===== src/rtl/wash_sched.sv =====
// wash_sched: laundromat wash-program scheduler with BCD pricing.
//
// A job runs WASH -> RINSE -> SPIN (or SPIN only for the dry program) and
// counts down on 1-second ticks. It then waits in DONE for the door to be
// opened. Once the grace period has run out, every further second adds a
// fine to the job's charge. Opening the door moves the charge into profit.
// All money and time values are 3-digit BCD and saturate at 999.
//
// Ports:
//   clk, rst            clock, asynchronous active-low reset
//   on_i                enable; low freezes every register
//   tick_i              one-cycle 1-second strobe
//   start_i, sel_i      start request and program select (0 dry .. 3 big)
//   pickup_i            door-open pulse that ends a finished job
//   *_price_i           BCD price per program
//   setfine_i           BCD fine per overdue second
//   phase_o             0 IDLE, 1 WASH, 2 RINSE, 3 SPIN, 4 DONE
//   remain_o            BCD seconds left in the program
//   charge_o            BCD amount owed for the current job
//   profit_o            BCD total collected since reset
//   runtime_o           BCD total seconds spent washing since reset
//   busy_o              any phase other than IDLE
//   alarm_o             DONE with the grace period expired
//
// state | meaning
// IDLE  | no job, waiting for start
// WASH  | wash phase counting down
// RINSE | rinse phase counting down
// SPIN  | spin phase counting down (dry program starts here)
// DONE  | finished, waiting for pickup; fines after grace period
module wash_sched #(
    parameter int WASH_T  = 8,
    parameter int RINSE_T = 5,
    parameter int SPIN_T  = 4,
    parameter int GRACE_T = 10
) (
    input  logic        clk,
    input  logic        rst,
    input  logic        on_i,
    input  logic        tick_i,
    input  logic        start_i,
    input  logic [1:0]  sel_i,
    input  logic        pickup_i,
    input  logic [11:0] dy_price_i,
    input  logic [11:0] s_price_i,
    input  logic [11:0] m_price_i,
    input  logic [11:0] b_price_i,
    input  logic [11:0] setfine_i,
    output logic [2:0]  phase_o,
    output logic [11:0] remain_o,
    output logic [11:0] charge_o,
    output logic [11:0] profit_o,
    output logic [11:0] runtime_o,
    output logic        busy_o,
    output logic        alarm_o
);

    typedef enum logic [2:0] {
        S_IDLE  = 3'd0,
        S_WASH  = 3'd1,
        S_RINSE = 3'd2,
        S_SPIN  = 3'd3,
        S_DONE  = 3'd4
    } state_t;

    function automatic logic [11:0] to_bcd(input int v);
        logic [11:0] r;
        r[11:8] = 4'((v / 100) % 10);
        r[7:4]  = 4'((v / 10) % 10);
        r[3:0]  = 4'(v % 10);
        return r;
    endfunction

    // Digit-wise BCD add; any carry out of the hundreds digit clamps to 999.
    function automatic logic [11:0] bcd_add_sat(input logic [11:0] a, input logic [11:0] b);
        logic [4:0]  s;
        logic        c;
        logic [11:0] r;
        c = 1'b0;
        r = '0;
        for (int i = 0; i < 3; i++) begin
            s = {1'b0, a[4*i +: 4]} + {1'b0, b[4*i +: 4]} + {4'd0, c};
            if (s > 5'd9) begin
                s = s + 5'd6;
                c = 1'b1;
            end else begin
                c = 1'b0;
            end
            r[4*i +: 4] = s[3:0];
        end
        if (c) r = 12'h999;
        return r;
    endfunction

    // BCD decrement with per-digit borrow; holds at 000.
    function automatic logic [11:0] bcd_dec(input logic [11:0] a);
        logic [11:0] r;
        logic        b;
        r = a;
        b = (a != 12'h000);
        for (int i = 0; i < 3; i++) begin
            if (b) begin
                if (r[4*i +: 4] == 4'd0) begin
                    r[4*i +: 4] = 4'd9;
                end else begin
                    r[4*i +: 4] = r[4*i +: 4] - 4'd1;
                    b = 1'b0;
                end
            end
        end
        return r;
    endfunction

    localparam logic [11:0] SPIN_BCD  = to_bcd(SPIN_T);
    localparam logic [11:0] TOTAL_BCD = to_bcd(WASH_T + RINSE_T + SPIN_T);
    localparam logic [6:0]  WASH_C    = 7'(WASH_T);
    localparam logic [6:0]  RINSE_C   = 7'(RINSE_T);
    localparam logic [6:0]  SPIN_C    = 7'(SPIN_T);
    localparam logic [15:0] GRACE_C   = 16'(GRACE_T);

    state_t      state_q, state_d;
    logic [11:0] remain_q, remain_d;
    logic [11:0] charge_q, charge_d;
    logic [11:0] profit_q, profit_d;
    logic [11:0] runtime_q, runtime_d;
    logic        busy_q, busy_d;
    logic        alarm_q, alarm_d;
    logic [6:0]  pcnt_q, pcnt_d;
    logic [15:0] over_q, over_d;

    always_ff @(posedge clk or negedge rst) begin
        if (!rst) begin
            state_q   <= S_IDLE;
            remain_q  <= '0;
            charge_q  <= '0;
            profit_q  <= '0;
            runtime_q <= '0;
            busy_q    <= 1'b0;
            alarm_q   <= 1'b0;
            pcnt_q    <= '0;
            over_q    <= '0;
        end else begin
            state_q   <= state_d;
            remain_q  <= remain_d;
            charge_q  <= charge_d;
            profit_q  <= profit_d;
            runtime_q <= runtime_d;
            busy_q    <= busy_d;
            alarm_q   <= alarm_d;
            pcnt_q    <= pcnt_d;
            over_q    <= over_d;
        end
    end

    always_comb begin
        state_d   = state_q;
        remain_d  = remain_q;
        charge_d  = charge_q;
        profit_d  = profit_q;
        runtime_d = runtime_q;
        alarm_d   = alarm_q;
        pcnt_d    = pcnt_q;
        over_d    = over_q;

        if (on_i) begin
            case (state_q)
                S_IDLE: begin
                    if (start_i) begin
                        case (sel_i)
                            2'd0:    charge_d = dy_price_i;
                            2'd1:    charge_d = s_price_i;
                            2'd2:    charge_d = m_price_i;
                            default: charge_d = b_price_i;
                        endcase
                        if (sel_i == 2'd0) begin
                            state_d  = S_SPIN;
                            remain_d = SPIN_BCD;
                            pcnt_d   = SPIN_C;
                        end else begin
                            state_d  = S_WASH;
                            remain_d = TOTAL_BCD;
                            pcnt_d   = WASH_C;
                        end
                    end
                end
                S_WASH, S_RINSE, S_SPIN: begin
                    if (tick_i) begin
                        remain_d  = bcd_dec(remain_q);
                        runtime_d = bcd_add_sat(runtime_q, 12'h001);
                        pcnt_d    = pcnt_q - 7'd1;
                        // Counter is on its last second: leave the phase on this tick.
                        if (pcnt_q <= 7'd1) begin
                            if (state_q == S_WASH) begin
                                state_d = S_RINSE;
                                pcnt_d  = RINSE_C;
                            end else if (state_q == S_RINSE) begin
                                state_d = S_SPIN;
                                pcnt_d  = SPIN_C;
                            end else begin
                                state_d  = S_DONE;
                                remain_d = 12'h000;
                                pcnt_d   = '0;
                                over_d   = '0;
                                alarm_d  = (GRACE_C == 16'd0);
                            end
                        end
                    end
                end
                S_DONE: begin
                    if (pickup_i) begin
                        profit_d = bcd_add_sat(profit_q, charge_q);
                        charge_d = 12'h000;
                        alarm_d  = 1'b0;
                        state_d  = S_IDLE;
                    end else if (tick_i) begin
                        // Fines start on the tick after the alarm rises.
                        if (alarm_q) charge_d = bcd_add_sat(charge_q, setfine_i);
                        if (over_q < GRACE_C) begin
                            over_d = over_q + 16'd1;
                            if (over_q + 16'd1 >= GRACE_C) alarm_d = 1'b1;
                        end
                    end
                end
                default: state_d = S_IDLE;
            endcase
        end

        busy_d = (state_d != S_IDLE);
    end

    assign phase_o   = state_q;
    assign remain_o  = remain_q;
    assign charge_o  = charge_q;
    assign profit_o  = profit_q;
    assign runtime_o = runtime_q;
    assign busy_o    = busy_q;
    assign alarm_o   = alarm_q;

endmodule

===== config.mk =====
export PLATFORM = ihp-sg13g2
export DESIGN_NAME = wash_sched
export DESIGN_NICKNAME = d
export VERILOG_FILES = /design/src/rtl/wash_sched.sv
export SDC_FILE = /design/constraint.sdc
export NUM_CORES = 1
export LEC_CHECK = 0
export ABC_AREA = 1
export ABC_CLOCK_PERIOD_IN_PS = 3000
export BUFFER_PORTS_ARGS = -buffer_cell sg13g2_buf_2
export CAP_MARGIN = 20
export CELL_PAD_IN_SITES_DETAIL_PLACEMENT = 0
export CELL_PAD_IN_SITES_GLOBAL_PLACEMENT = 1
export CORE_MARGIN = 17
export CORE_UTILIZATION = 40
export DETAILED_ROUTE_END_ITERATION = 6
export PLACE_DENSITY_LB_ADDON = 0.1
export REMOVE_ABC_BUFFERS = 1
export SETUP_SLACK_MARGIN = 0.2
export SLEW_MARGIN = 5
export SYNTH_ARGS = -nofsm -noshare
export SYNTH_HDL_FRONTEND = slang
export SYNTH_SLANG_ARGS = --single-unit

===== constraint.sdc =====
create_clock -name clk -period 3 [get_ports clk]
set_clock_uncertainty 0.2 [all_clocks]
set_input_delay 0.6 -clock clk [delete_from_list [all_inputs] [get_ports clk]]
set_output_delay 0.6 -clock clk [all_outputs]
set_load 0.02 [all_outputs]

# Word level (Yosys, flattened, before mapping)
# Cells that the tools add are included.
totals:
  word_cells: 199
  register_bits: 76
op_classes:
  n_reduce_logical: 17
  muxes: 116
  n_lt_le_gt_ge: 12
  addsub: 27
  n_eq_ne: 18
ops:
  columns: ["cell", "count"]
  rows:
  - ["$mux W12", 12]
  - ["$mux W16", 7]
  - ["$mux W4", 16]
  - ["$mux W1", 60]
  - ["$pmux W12 S2", 2]
  - ["$gt A5 B4 Y1 const B", 9]
  - ["$add A4 B3 Y4 const B", 9]
  - ["$pmux W12 S3", 1]
  - ["$pmux W16 S2", 1]
  - ["$add A4 B4 Y5", 6]
  - ["$mux W3", 9]
  - ["$mux W7", 3]
  - ["$add A5 B1 Y5", 4]
  - ["$reduce_and A9 Y1", 2]
  - ["$add A16 B1 Y16 const B", 1]
  - ["$ge A16 B4 Y1 const B", 1]
  - ["$lt A16 B4 Y1 const B", 1]
  - ["$ne A2 B2 Y1 const B", 8]
  - ["$pmux W7 S2", 1]
  - ["$logic_not A4 Y1", 3]
  - ["$ne A3 B3 Y1 const B", 4]
  - ["$reduce_bool A12 Y1", 1]
  - ["$sub A4 B1 Y4 const B", 3]
  - ["$add A4 B1 Y5", 2]
  - ["20 further kinds", 24]

# Depth between registers and ports, before layout
# Gate-level depths: netlist of the first run.
logic_depth:
  ltp_word: 29
  depth_mapped: 28

# Worst setup path after synthesis of the first run
# OpenSTA, ideal clock, no wires.
synth_path:
  kind: "input-to-reg"
  startpoint: "input setfine_i[0]"
  endpoint: "register charge_q[7], in the netlist charge_o[7]"
  setup_time_ns: 0.122
  setup_slack_ns: 0.449
  arrival_time_ns: 2.229
  cell_stages: 22
  cell_sequence: "nand2_2 -> o21ai_1 -> xnor2_1 -> nand2_2 -> nand2_2 -> nand2_2 -> nand2_1 -> nand2_2 -> xnor2_1 -> nand3_1 -> nand2_2 -> nand2_2 -> nand2_2 -> nand2_1 -> nand2_1 -> nand2_2 -> nand2_2 -> nand3_1 -> nand2_2 -> nand3_1 -> nand2_2 -> a21oi_2"
synth_via:
  elab_chain_cells: 29
  elab_cells_between_ends: 31
  cone_classes: "4 x add/sub; 3 x order compare; 24 x mux"
synth_rtl:
  columns: ["item", "line_no", "text"]
  rows:
  - ["start, declared", "48", "input logic [11:0] setfine_i,"]
  - ["$add A4 B4 Y5 *", "82", "s = {1'b0, a[4*i +: 4]} + {1'b0, b[4*i +: 4]} + {4'd0, c};"]
  - ["$gt A5 B4 Y1 *", "83", "if (s > 5'd9) begin"]
  - ["$mux W1 *", "83", null]
  - ["$mux W1 *", "217", "if (alarm_q) charge_d = bcd_add_sat(charge_q, setfine_i);"]
  - ["$mux W1 *", "215", "end else if (tick_i) begin"]
  - ["$mux W1 *", "210", "if (pickup_i) begin"]
  - ["$mux W1 *", "166", "case (state_q)"]
  - ["$mux W1 *", "165", "if (on_i) begin"]
  - ["[13 not listed]", null, null]
  - ["$mux W1", "210", null]
  - ["$mux W1", "166", null]
  - ["$mux W1", "165", null]
  - ["$mux W12 *", "91", "if (c) r = 12'h999;"]
  - ["$mux W12 *", "217", null]
  - ["$mux W12 *", "215", null]
  - ["$mux W12 *", "210", null]
  - ["$pmux W12 S2 *", "166", null]
  - ["end signal, assigned", "145", "charge_q <= charge_d;"]
  - ["end, declared", "123", "logic [11:0] charge_q, charge_d;"]
# Every way passes the cells marked *; elsewhere a longest branch is shown, timed or not. The select of a mux whose other input is x is not followed.
# A chain may end at the register's enable or synchronous reset.

# Worst setup path in the final report of the first run
layout_path:
  startpoint: "input setfine_i[0]"
  endpoint: "register charge_q[2], in the netlist charge_o[2]"
layout_via:
  elab_chain_cells: 29
  elab_cells_between_ends: 31
  cone_classes: "4 x add/sub; 3 x order compare; 24 x mux"
layout_rtl:
  columns: ["item", "line_no"]
  rows:
  - ["$add A4 B4 Y5 *", "82"]
  - ["$gt A5 B4 Y1", "83"]
  - ["$mux W1", "83"]
  - ["$mux W1", "217"]
  - ["$mux W1", "215"]
  - ["$mux W1", "210"]
  - ["$mux W1", "166"]
  - ["$mux W1", "165"]
  - ["[13 not listed]", null]
  - ["$mux W1", "210"]
  - ["$mux W1", "166"]
  - ["$mux W1", "165"]
  - ["$mux W12 *", "91"]
  - ["$mux W12 *", "217"]
  - ["$mux W12 *", "215"]
  - ["$mux W12 *", "210"]
  - ["$pmux W12 S2 *", "166"]
# Marked as above.

==> out/results.tsv, run 1 <==
stage	metric	value	unit
grt	Remaining Overflow, GRT	0	
grt	first-pass GRT wire length	34500	µm
pwr	pwr/cell area	469	nW/µm²
sta	Hold WS	0.0756	ns
clock_network	CTS Hold Bufs	0	
clock_network	CTS max path bufs	2	
sta	sum of negative setup slack	0	ns
critical_path	CP Class	input port to flip-flop	
place	Cell Area, Placed	10800	µm²
cells_and_area	Area Overhead vs Synth	21.5	%
sta	max-fanout violation count	1	
drt	Pre-antenna DRT Iters	4	
critical_path	slowest stage delay, CP	0.16	ns
logic_synthesis	Seq/Total Area, Yosys	38.9	%
sta	Hold Vio Cnt, Final	0	
drt	post-route ant nets	0	
outcome	failing checks	fanout limit	
drt	Vias/cell	5.77	
grt	vias in the first global route	5401	
critical_path	Critical Path RT	2.97	ns
cells_and_area	post-layout net count	977	
die	n_taps	0	
sta	final setup vio count	0	
logic_synthesis	post-synthesis instance total	745	
logic_synthesis	Post-Syn Area	9580	µm²
critical_path	CP max stage cell	xnor2_1	
grt	largest net degree at the start of global routing	17	
outcome	status	complete, but fails checks	
die	Die Ht	189	µm
sta	RSZ-0062 raised after global routing	no	
sta	final period utilization	89.1	%
sta	fin. max-slew vios	0	
die	Die X	189	µm
clock_network	Root Driver	buf_8	
logic_synthesis	register bit count reported by yosys	76	
drt	DRC viols	0	
place	DP Worst Slack	-0.0372	ns
clock_network	CTS sink count	76	
drt	First DRT Iteration DRCs	274	
critical_path	Arrival @ worst endpoint	2.64	ns
clock_network	CTS tree	done	
cells_and_area	commonest cells after routing, fill and taps aside	121 x buf_2, 116 x inv_1, 95 x nand2_1	
die	Initial Util	41.1	%
critical_path	Crit Path Max Fanout	8	
critical_path	Worst setup SP type	input port	
die	Die Area	35600	µm²
pwr	static leakage	786	nW
place	input/output buffers	120	
clock_network	worst skew pair latency	0.30	ns
logic_synthesis	Distinct cells, synth	30	
critical_path	Worst Setup End Kind	flip-flop	
drt	overall routed net length	21900	µm
flow_run	max cap viols	0	
sta	Final min period	2.67	ns
cells_and_area	commonest non-fill, non-tap cell in the layout	buf_2	
sta	worst setup margin	0.328	ns
critical_path	Critical path buffers and inverters	2	
place	GPL Wtd Cong	0.548	
cells_and_area	ANT cells	0	
pwr	Peak VDD IR	6.94	mV
clock_network	H-tree levels	4	
grt	GR Util All Layers	8.30	%
die	Core Region	23300	µm²
logic_synthesis	Compound-Gate Fraction of Synth Area	16.8	%
die	# rows	40	
sta	worst slew pin tran	0.376	ns
logic_synthesis	mux cell area share after synthesis	0	%
cells_and_area	final instance area	11600	µm²
logic_synthesis	largest family of logic cells by synthesized area	simple AND/OR/NAND/NOR gates	
die	I/O pins	121	
pwr	overall power	5.46	mW
sta	f_max	374	MHz
place	post-DP HPWL	17800	µm
grt	antenna violations before repair	0	
logic_synthesis	Simple-Gate Fraction of Synth Area	30.0	%
logic_synthesis	synth warn	1	
drt	vias	5258	
drt	Routed wire per std cell	24.0	µm
cells_and_area	share of layout cells above drive strength 1	24.0	%
critical_path	most numerous cell on the critical path	nand2_2	
clock_network	Reg clk slew, reported paths	0.03	ns
critical_path	delay-heaviest family, CP	simple AND/OR/NAND/NOR gates	
hold_path	Hold Crit Class	flip-flop to flip-flop	
logic_synthesis	xor/xnor share of the synthesized area	6.37	%
clock_network	CTS Buf Count	17	
sta	relative slew slack	85.0	%
logic_synthesis	syn avg cell area	12.9	µm²
==> per-stage QoR <==
step	instances	utilization [%]
6_report	911	49.9
5_1_grt	911	49.9
4_1_cts	906	49.6
3_5_place_dp	885	46.3
3_3_place_gp	885	46.3
2_1_floorplan	731	-
==> flip-flops by register name, summed over array words and instances, names as in the netlist <==
name / count
over_q: 16
remain_o: 12
pcnt_q: 7
charge_o: 12
profit_o: 12
runtime_o: 12
alarm_o: 1
busy_o: 1
phase_o: 3
==> synth_stat cells, drive strengths merged <==
| cell type | number | area share (%) |
|---|---|---|
| a21o | 6 | 0.80 |
| a21oi | 65 | 6.8 |
| a22oi | 39 | 4.4 |
| and2 | 2 | 0.19 |
| and3 | 1 | 0.13 |
| buf | 14 | 1.3 |
| dfrbpq | 76 | 39 |
| inv | 116 | 6.7 |
| nand2 | 147 | 13 |
| nand2b | 8 | 0.81 |
| nand3 | 29 | 2.7 |
| nand3b | 5 | 0.66 |
| nand4 | 11 | 1.3 |
| nor2 | 99 | 7.8 |
| nor2b | 13 | 1.3 |
| nor3 | 13 | 1.2 |
| nor4 | 4 | 0.45 |
| o21ai | 51 | 4.8 |
| or2 | 3 | 0.28 |
| or3 | 1 | 0.13 |
| xnor2 | 29 | 4.4 |
| xor2 | 13 | 2.0 |
==> power by group <==
part | total [mW] | switching (mW) | internal, mW
Clock | 1.16 | 0.357 | 0.801
Combinational | 2.18 | 1.32 | 0.863
Sequential | 2.12 | 0.237 | 1.88
==> layout make-up <==
| class | instances | area, µm² |
|---|---|---|
| Fill cell | 1445 | 11700 |
| Multi-Input combinational cell | 539 | 5110 |
| Sequential cell | 76 | 3720 |
| Timing Repair Buffer | 159 | 1390 |
| Clock buffer | 17 | 749 |
| Inverter | 116 | 639 |
| Clock inverter | 4 | 21.8 |
==> layer usage <==
layer	global-route usage [%]	routed length, µm
Metal2	20.6	11600
Metal3	13.4	9820
Metal4	0.0125	432
Metal5	0	0
==> worst paths after layout <==
kind	start	end	depth (start not counted)	slack, ns
setup / recovery	setfine_i[0]	charge_o[2]	25	0.33
max in group asynchronous	rst	charge_o[1]	3	1.67
hold / removal	pcnt_q[6]	pcnt_q[6]	2	0.08
setup reg to reg	charge_o[1]	charge_o[2]	25	0.39
min in group asynchronous	rst	runtime_o[10]	1	0.33
hold reg to reg	pcnt_q[6]	pcnt_q[6]	2	0.08
==> what timing repair did <==
item,4_1_cts,5_1_grt
setup buffers,0,5
gates resized for setup,0,8
setup endpoints to repair,0,20
==> worst register-to-register path: cells and delay by family (launching register included) <==
kind	cells	stage delay (ns)
AO/OA/AOI/OAI	1	0.09
XOR/XNOR	1	0.16
buffers and inverters	2	0.25
flip-flops	1	0.24
AND/OR/NAND/NOR	21	1.54
==> kinds of logic after synthesis <==
group | count (synthesis)
buffers and inverters | 130
AO/OA/AOI/OAI | 161
AND/OR/NAND/NOR | 336
flip-flops | 76
XOR/XNOR | 42
Note: power is estimated with default switching activity, not from simulation.
==> inputs of run 2 (changes only) <==
--- a/config.mk
+++ b/config.mk
@@ -5,7 +5,6 @@
 export SDC_FILE = /design/constraint.sdc
 export NUM_CORES = 1
 export LEC_CHECK = 0
-export ABC_AREA = 1
 export ABC_CLOCK_PERIOD_IN_PS = 3000
 export BUFFER_PORTS_ARGS = -buffer_cell sg13g2_buf_2
 export CAP_MARGIN = 20
==> run 2 against run 1 <==
The flow still finishes with violations (fanout limit). Synthesized area increased by 19%. Global-route usage increased by 0.066 points. Maximum frequency up 5.4%. Final area is 10% higher. Sequential power shrank 10%. Non-clock buffer count is 19 higher. Synthesized cell count is 12% higher. Largest cell class unchanged. Die area is 16% higher. Sequential cell count did not move. Total power fell by 6.8%.
==> out/results.tsv, run 2 <==
stage	metric	value	unit	change
sta	fin. max-slew vios	0		unchanged
cells_and_area	flip-flop count of the largest register after layout	16		unchanged
grt	antenna violations before repair	0		unchanged
critical_path	Arrival @ worst endpoint	2.49	ns	was 2.64 ns
logic_synthesis	area leader, netlist	dfrbpq_1		unchanged
pwr	static leakage	1010	nW	was 786 nW
die	I/O pins	121		unchanged
grt	vias in the first global route	6276		was 5,401
pwr	pwr/cell area	396	nW/µm²	was 469 nW/µm²
die	Initial Util	40.8	%	was 41.1%
logic_synthesis	syn avg cell area	13.7	µm²	was 12.9 µm²
sta	Hold Vio Cnt, Final	0		unchanged
grt	first-pass GRT wire length	40700	µm	was 34,500 µm
drt	Vias/cell	6.55		was 5.77
pwr	Peak VDD IR	11.8	mV	was 6.94 mV
pwr	overall power	5.09	mW	was 5.46 mW
sta	final setup vio count	0		unchanged
clock_network	worst skew pair latency	0.30	ns	about the same
drt	DRC viols	0		unchanged
logic_synthesis	most frequent cells after synthesis	101 x o21ai_1, 77 x a21oi_1, 76 x dfrbpq_1, 76 x nand2_1, 71 x nor2_1		was 112 x inv_1, 97 x nand2_1, 92 x nor2_1
cells_and_area	ANT cells	0		unchanged
sta	RSZ-0062 raised after global routing	no		unchanged
cells_and_area	Layout Utilization	45.9	%	was 49.9%
cells_and_area	Cell Count, Final, Fillers Out	957		was 911
drt	Routed wire per std cell	27.2	µm	was 24.0 µm
drt	Pre-antenna DRT Iters	4		unchanged
cells_and_area	commonest non-fill, non-tap cell in the layout	buf_2		unchanged
flow_run	max cap viols	0		unchanged
logic_synthesis	Seq/Total Area, Yosys	32.6	%	was 38.9%
cells_and_area	fillers	1743		was 1,445
logic_synthesis	ranking of synthesized cells by area	dfrbpq_1 33%, o21ai_1 8.0%, a21oi_1 6.1%		was dfrbpq_1 39%, nand2_1 7.4%, nor2_1 7.0%
die	Die X	203	µm	was 189 µm
sta	max-fanout violation count	1		unchanged
clock_network	CTS tree	done		unchanged
logic_synthesis	share of the synthesized area in the top cell type	32.6	%	was 38.9%
die	Core Region	28000	µm²	was 23,300 µm²
clock_network	CTS max path bufs	2		unchanged
sta	Final min period	2.54	ns	was 2.67 ns
critical_path	Worst Setup End Kind	flip-flop		unchanged
clock_network	H-tree levels	4		unchanged
grt	largest net degree at the start of global routing	17		unchanged
clock_network	Root Driver	buf_8		unchanged
clock_network	Post-CTS Resized	0		unchanged
logic_synthesis	post-synthesis instance total	833		was 745
critical_path	Crit Path Max Fanout	6		was 8
logic_synthesis	Post-Syn Area	11400	µm²	was 9580 µm²
sta	worst slew pin tran	0.359	ns	was 0.376 ns
logic_synthesis	top-count cell post-synth	o21ai_1		was inv_1
cells_and_area	Area Overhead vs Synth	12.4	%	was 21.5%
grt	GR Util All Layers	8.36	%	was 8.30%
die	n_taps	0		unchanged
sta	final period utilization	84.5	%	was 89.1%
critical_path	CP Class	flip-flop to flip-flop		was input port to flip-flop
hold_path	Hold Crit Class	flip-flop to flip-flop		unchanged
cells_and_area	Largest Register	over_q		unchanged
clock_network	Reg clk slew, reported paths	0.03	ns	about the same
critical_path	Worst setup SP type	flip-flop		was input port
place	placed insts	933		was 885
place	GPL Wtd Cong	0.636		was 0.548
drt	First DRT Iteration DRCs	454		was 274
die	# rows	44		was 40
outcome	status	complete, but fails checks		unchanged
logic_synthesis	register bit count reported by yosys	76		unchanged
sta	sum of negative setup slack	0	ns	unchanged
die	Die Area	41200	µm²	was 35,600 µm²
drt	vias	6272		was 5,258
critical_path	Critical Path RT	2.96	ns	was 2.97 ns
drt	overall routed net length	26000	µm	was 21,900 µm
place	post-DP HPWL	20900	µm	was 17,800 µm
drt	post-route ant nets	0		unchanged
logic_synthesis	synth warn	1		unchanged
sta	f_max	394	MHz	was 374 MHz
place	input/output buffers	120		unchanged
clock_network	CTS Buf Count	17		unchanged
logic_synthesis	Distinct cells, synth	40		was 30
clock_network	CTS sink count	76		unchanged
sta	relative slew slack	85.7	%	was 85.0%
grt	Remaining Overflow, GRT	0		unchanged
cells_and_area	share of layout cells above drive strength 1	16.6	%	was 24.0%
cells_and_area	commonest cells after routing, fill and taps aside	122 x buf_2, 101 x o21ai_1, 77 x a21oi_1		was 121 x buf_2, 116 x inv_1, 95 x nand2_1
cells_and_area	post-layout net count	1023		was 977
outcome	failing checks	fanout limit		unchanged
logic_synthesis	Primary FF master, synth	dfrbpq_1		unchanged
die	Die Ht	203	µm	was 189 µm
[run 2: cell count changes in the layout (fill, tap and decap cells not counted), moves of 19 or more]
cell	delta
a21o_1	+19
a21oi_1	+23
a22oi_1	-21
and2_1	+34
buf_1	+20
inv_1	-87
nand2_1	-19
nand2_2	-50
nand2b_1	+20
nor2_1	-20
o21ai_1	+50
[run 2: cell type report]
type	instances	area (µm²)	share of cell area, %
Timing Repair Buffer	178	1510	11.8
Sequential cell	76	3720	29.0
Clock buffer	17	749	5.83
Inverter	29	165	1.28
Clock inverter	4	21.8	0.169
Multi-Input combinational cell	653	6680	52.0
[run 2: critical path, stage by stage, from the launching register on]
cell and delay (ns):
dfrbpq_1 0.27, buf_1 0.16, xor2_1 0.16, o21ai_1 0.09, o21ai_1 0.27, o21ai_1 0.19
and4_1 0.17, nor4_1 0.22, nor4_1 0.13, nor3_1 0.16, a21oi_2 0.12, and2_1 0.16
a221oi_1 0.09
[run 2: repair_timing]
action,in CTS,in global routing
setup buffers,0,3
hold buffers,0,0
setup endpoints to repair,0,4
[run 2: path summary, 6_finish.rpt]
kind	slack, ns	endpoint	cells after the start	startpoint
min in group asynchronous	0.34	busy_o	1	rst
max reg2reg	0.46	profit_o[2]	12	charge_o[2]
min	0.07	over_q[10]	1	over_q[10]
max	0.46	profit_o[2]	12	charge_o[2]
min reg2reg	0.07	over_q[10]	1	over_q[10]
max in group asynchronous	1.54	charge_o[9]	4	rst
[run 2: metrics by stage]
step / instance area [µm²] / hold WS, ns / setup slack, ns
after global routing: 12800 / 0.0797 / 0.202
after CTS: 12800 / 0.0745 / 0.407
after detailed placement: 12100 / 0.0645 / 0.220
after floorplan: 10600 / 0.0541 / 0.649
final: 12800 / 0.0720 / 0.465
after global placement: 12100 / 0.0634 / 0.341
[run 2: cell families (layout without fill, tap and decap cells)]
logic type      Yosys count  count (layout)  share of synthesized area (%)
xor+xnor                 34              34                           4.32
simple gates            360             360                           27.9
compound gates          240             240                           21.0
buf+inv                 104             228                           9.03
mux                      19              19                           5.11
flops                    76              76                           32.6
[run 2: report_power, final]
part | internal (mW) | switching (mW) | total, mW
Sequential | 1.69 | 0.214 | 1.90
Combinational | 0.824 | 1.23 | 2.05
Clock | 0.801 | 0.338 | 1.14
Total | 3.31 | 1.78 | 5.09
[run 2: metal layers]
| metal | vias to the layer above | routed length [µm] | share of wire, % | global-route usage, % |
|---|---|---|---|---|
| Metal4 | 5 | 562 | 2.2 | 0.0756 |
| Metal3 | 118 | 12900 | 50 | 14.8 |
| Metal5 | - | 29 | 0.11 | 0 |
| Metal1 | 3224 | - | - | - |
| Metal2 | 2925 | 12500 | 48 | 19.0 |
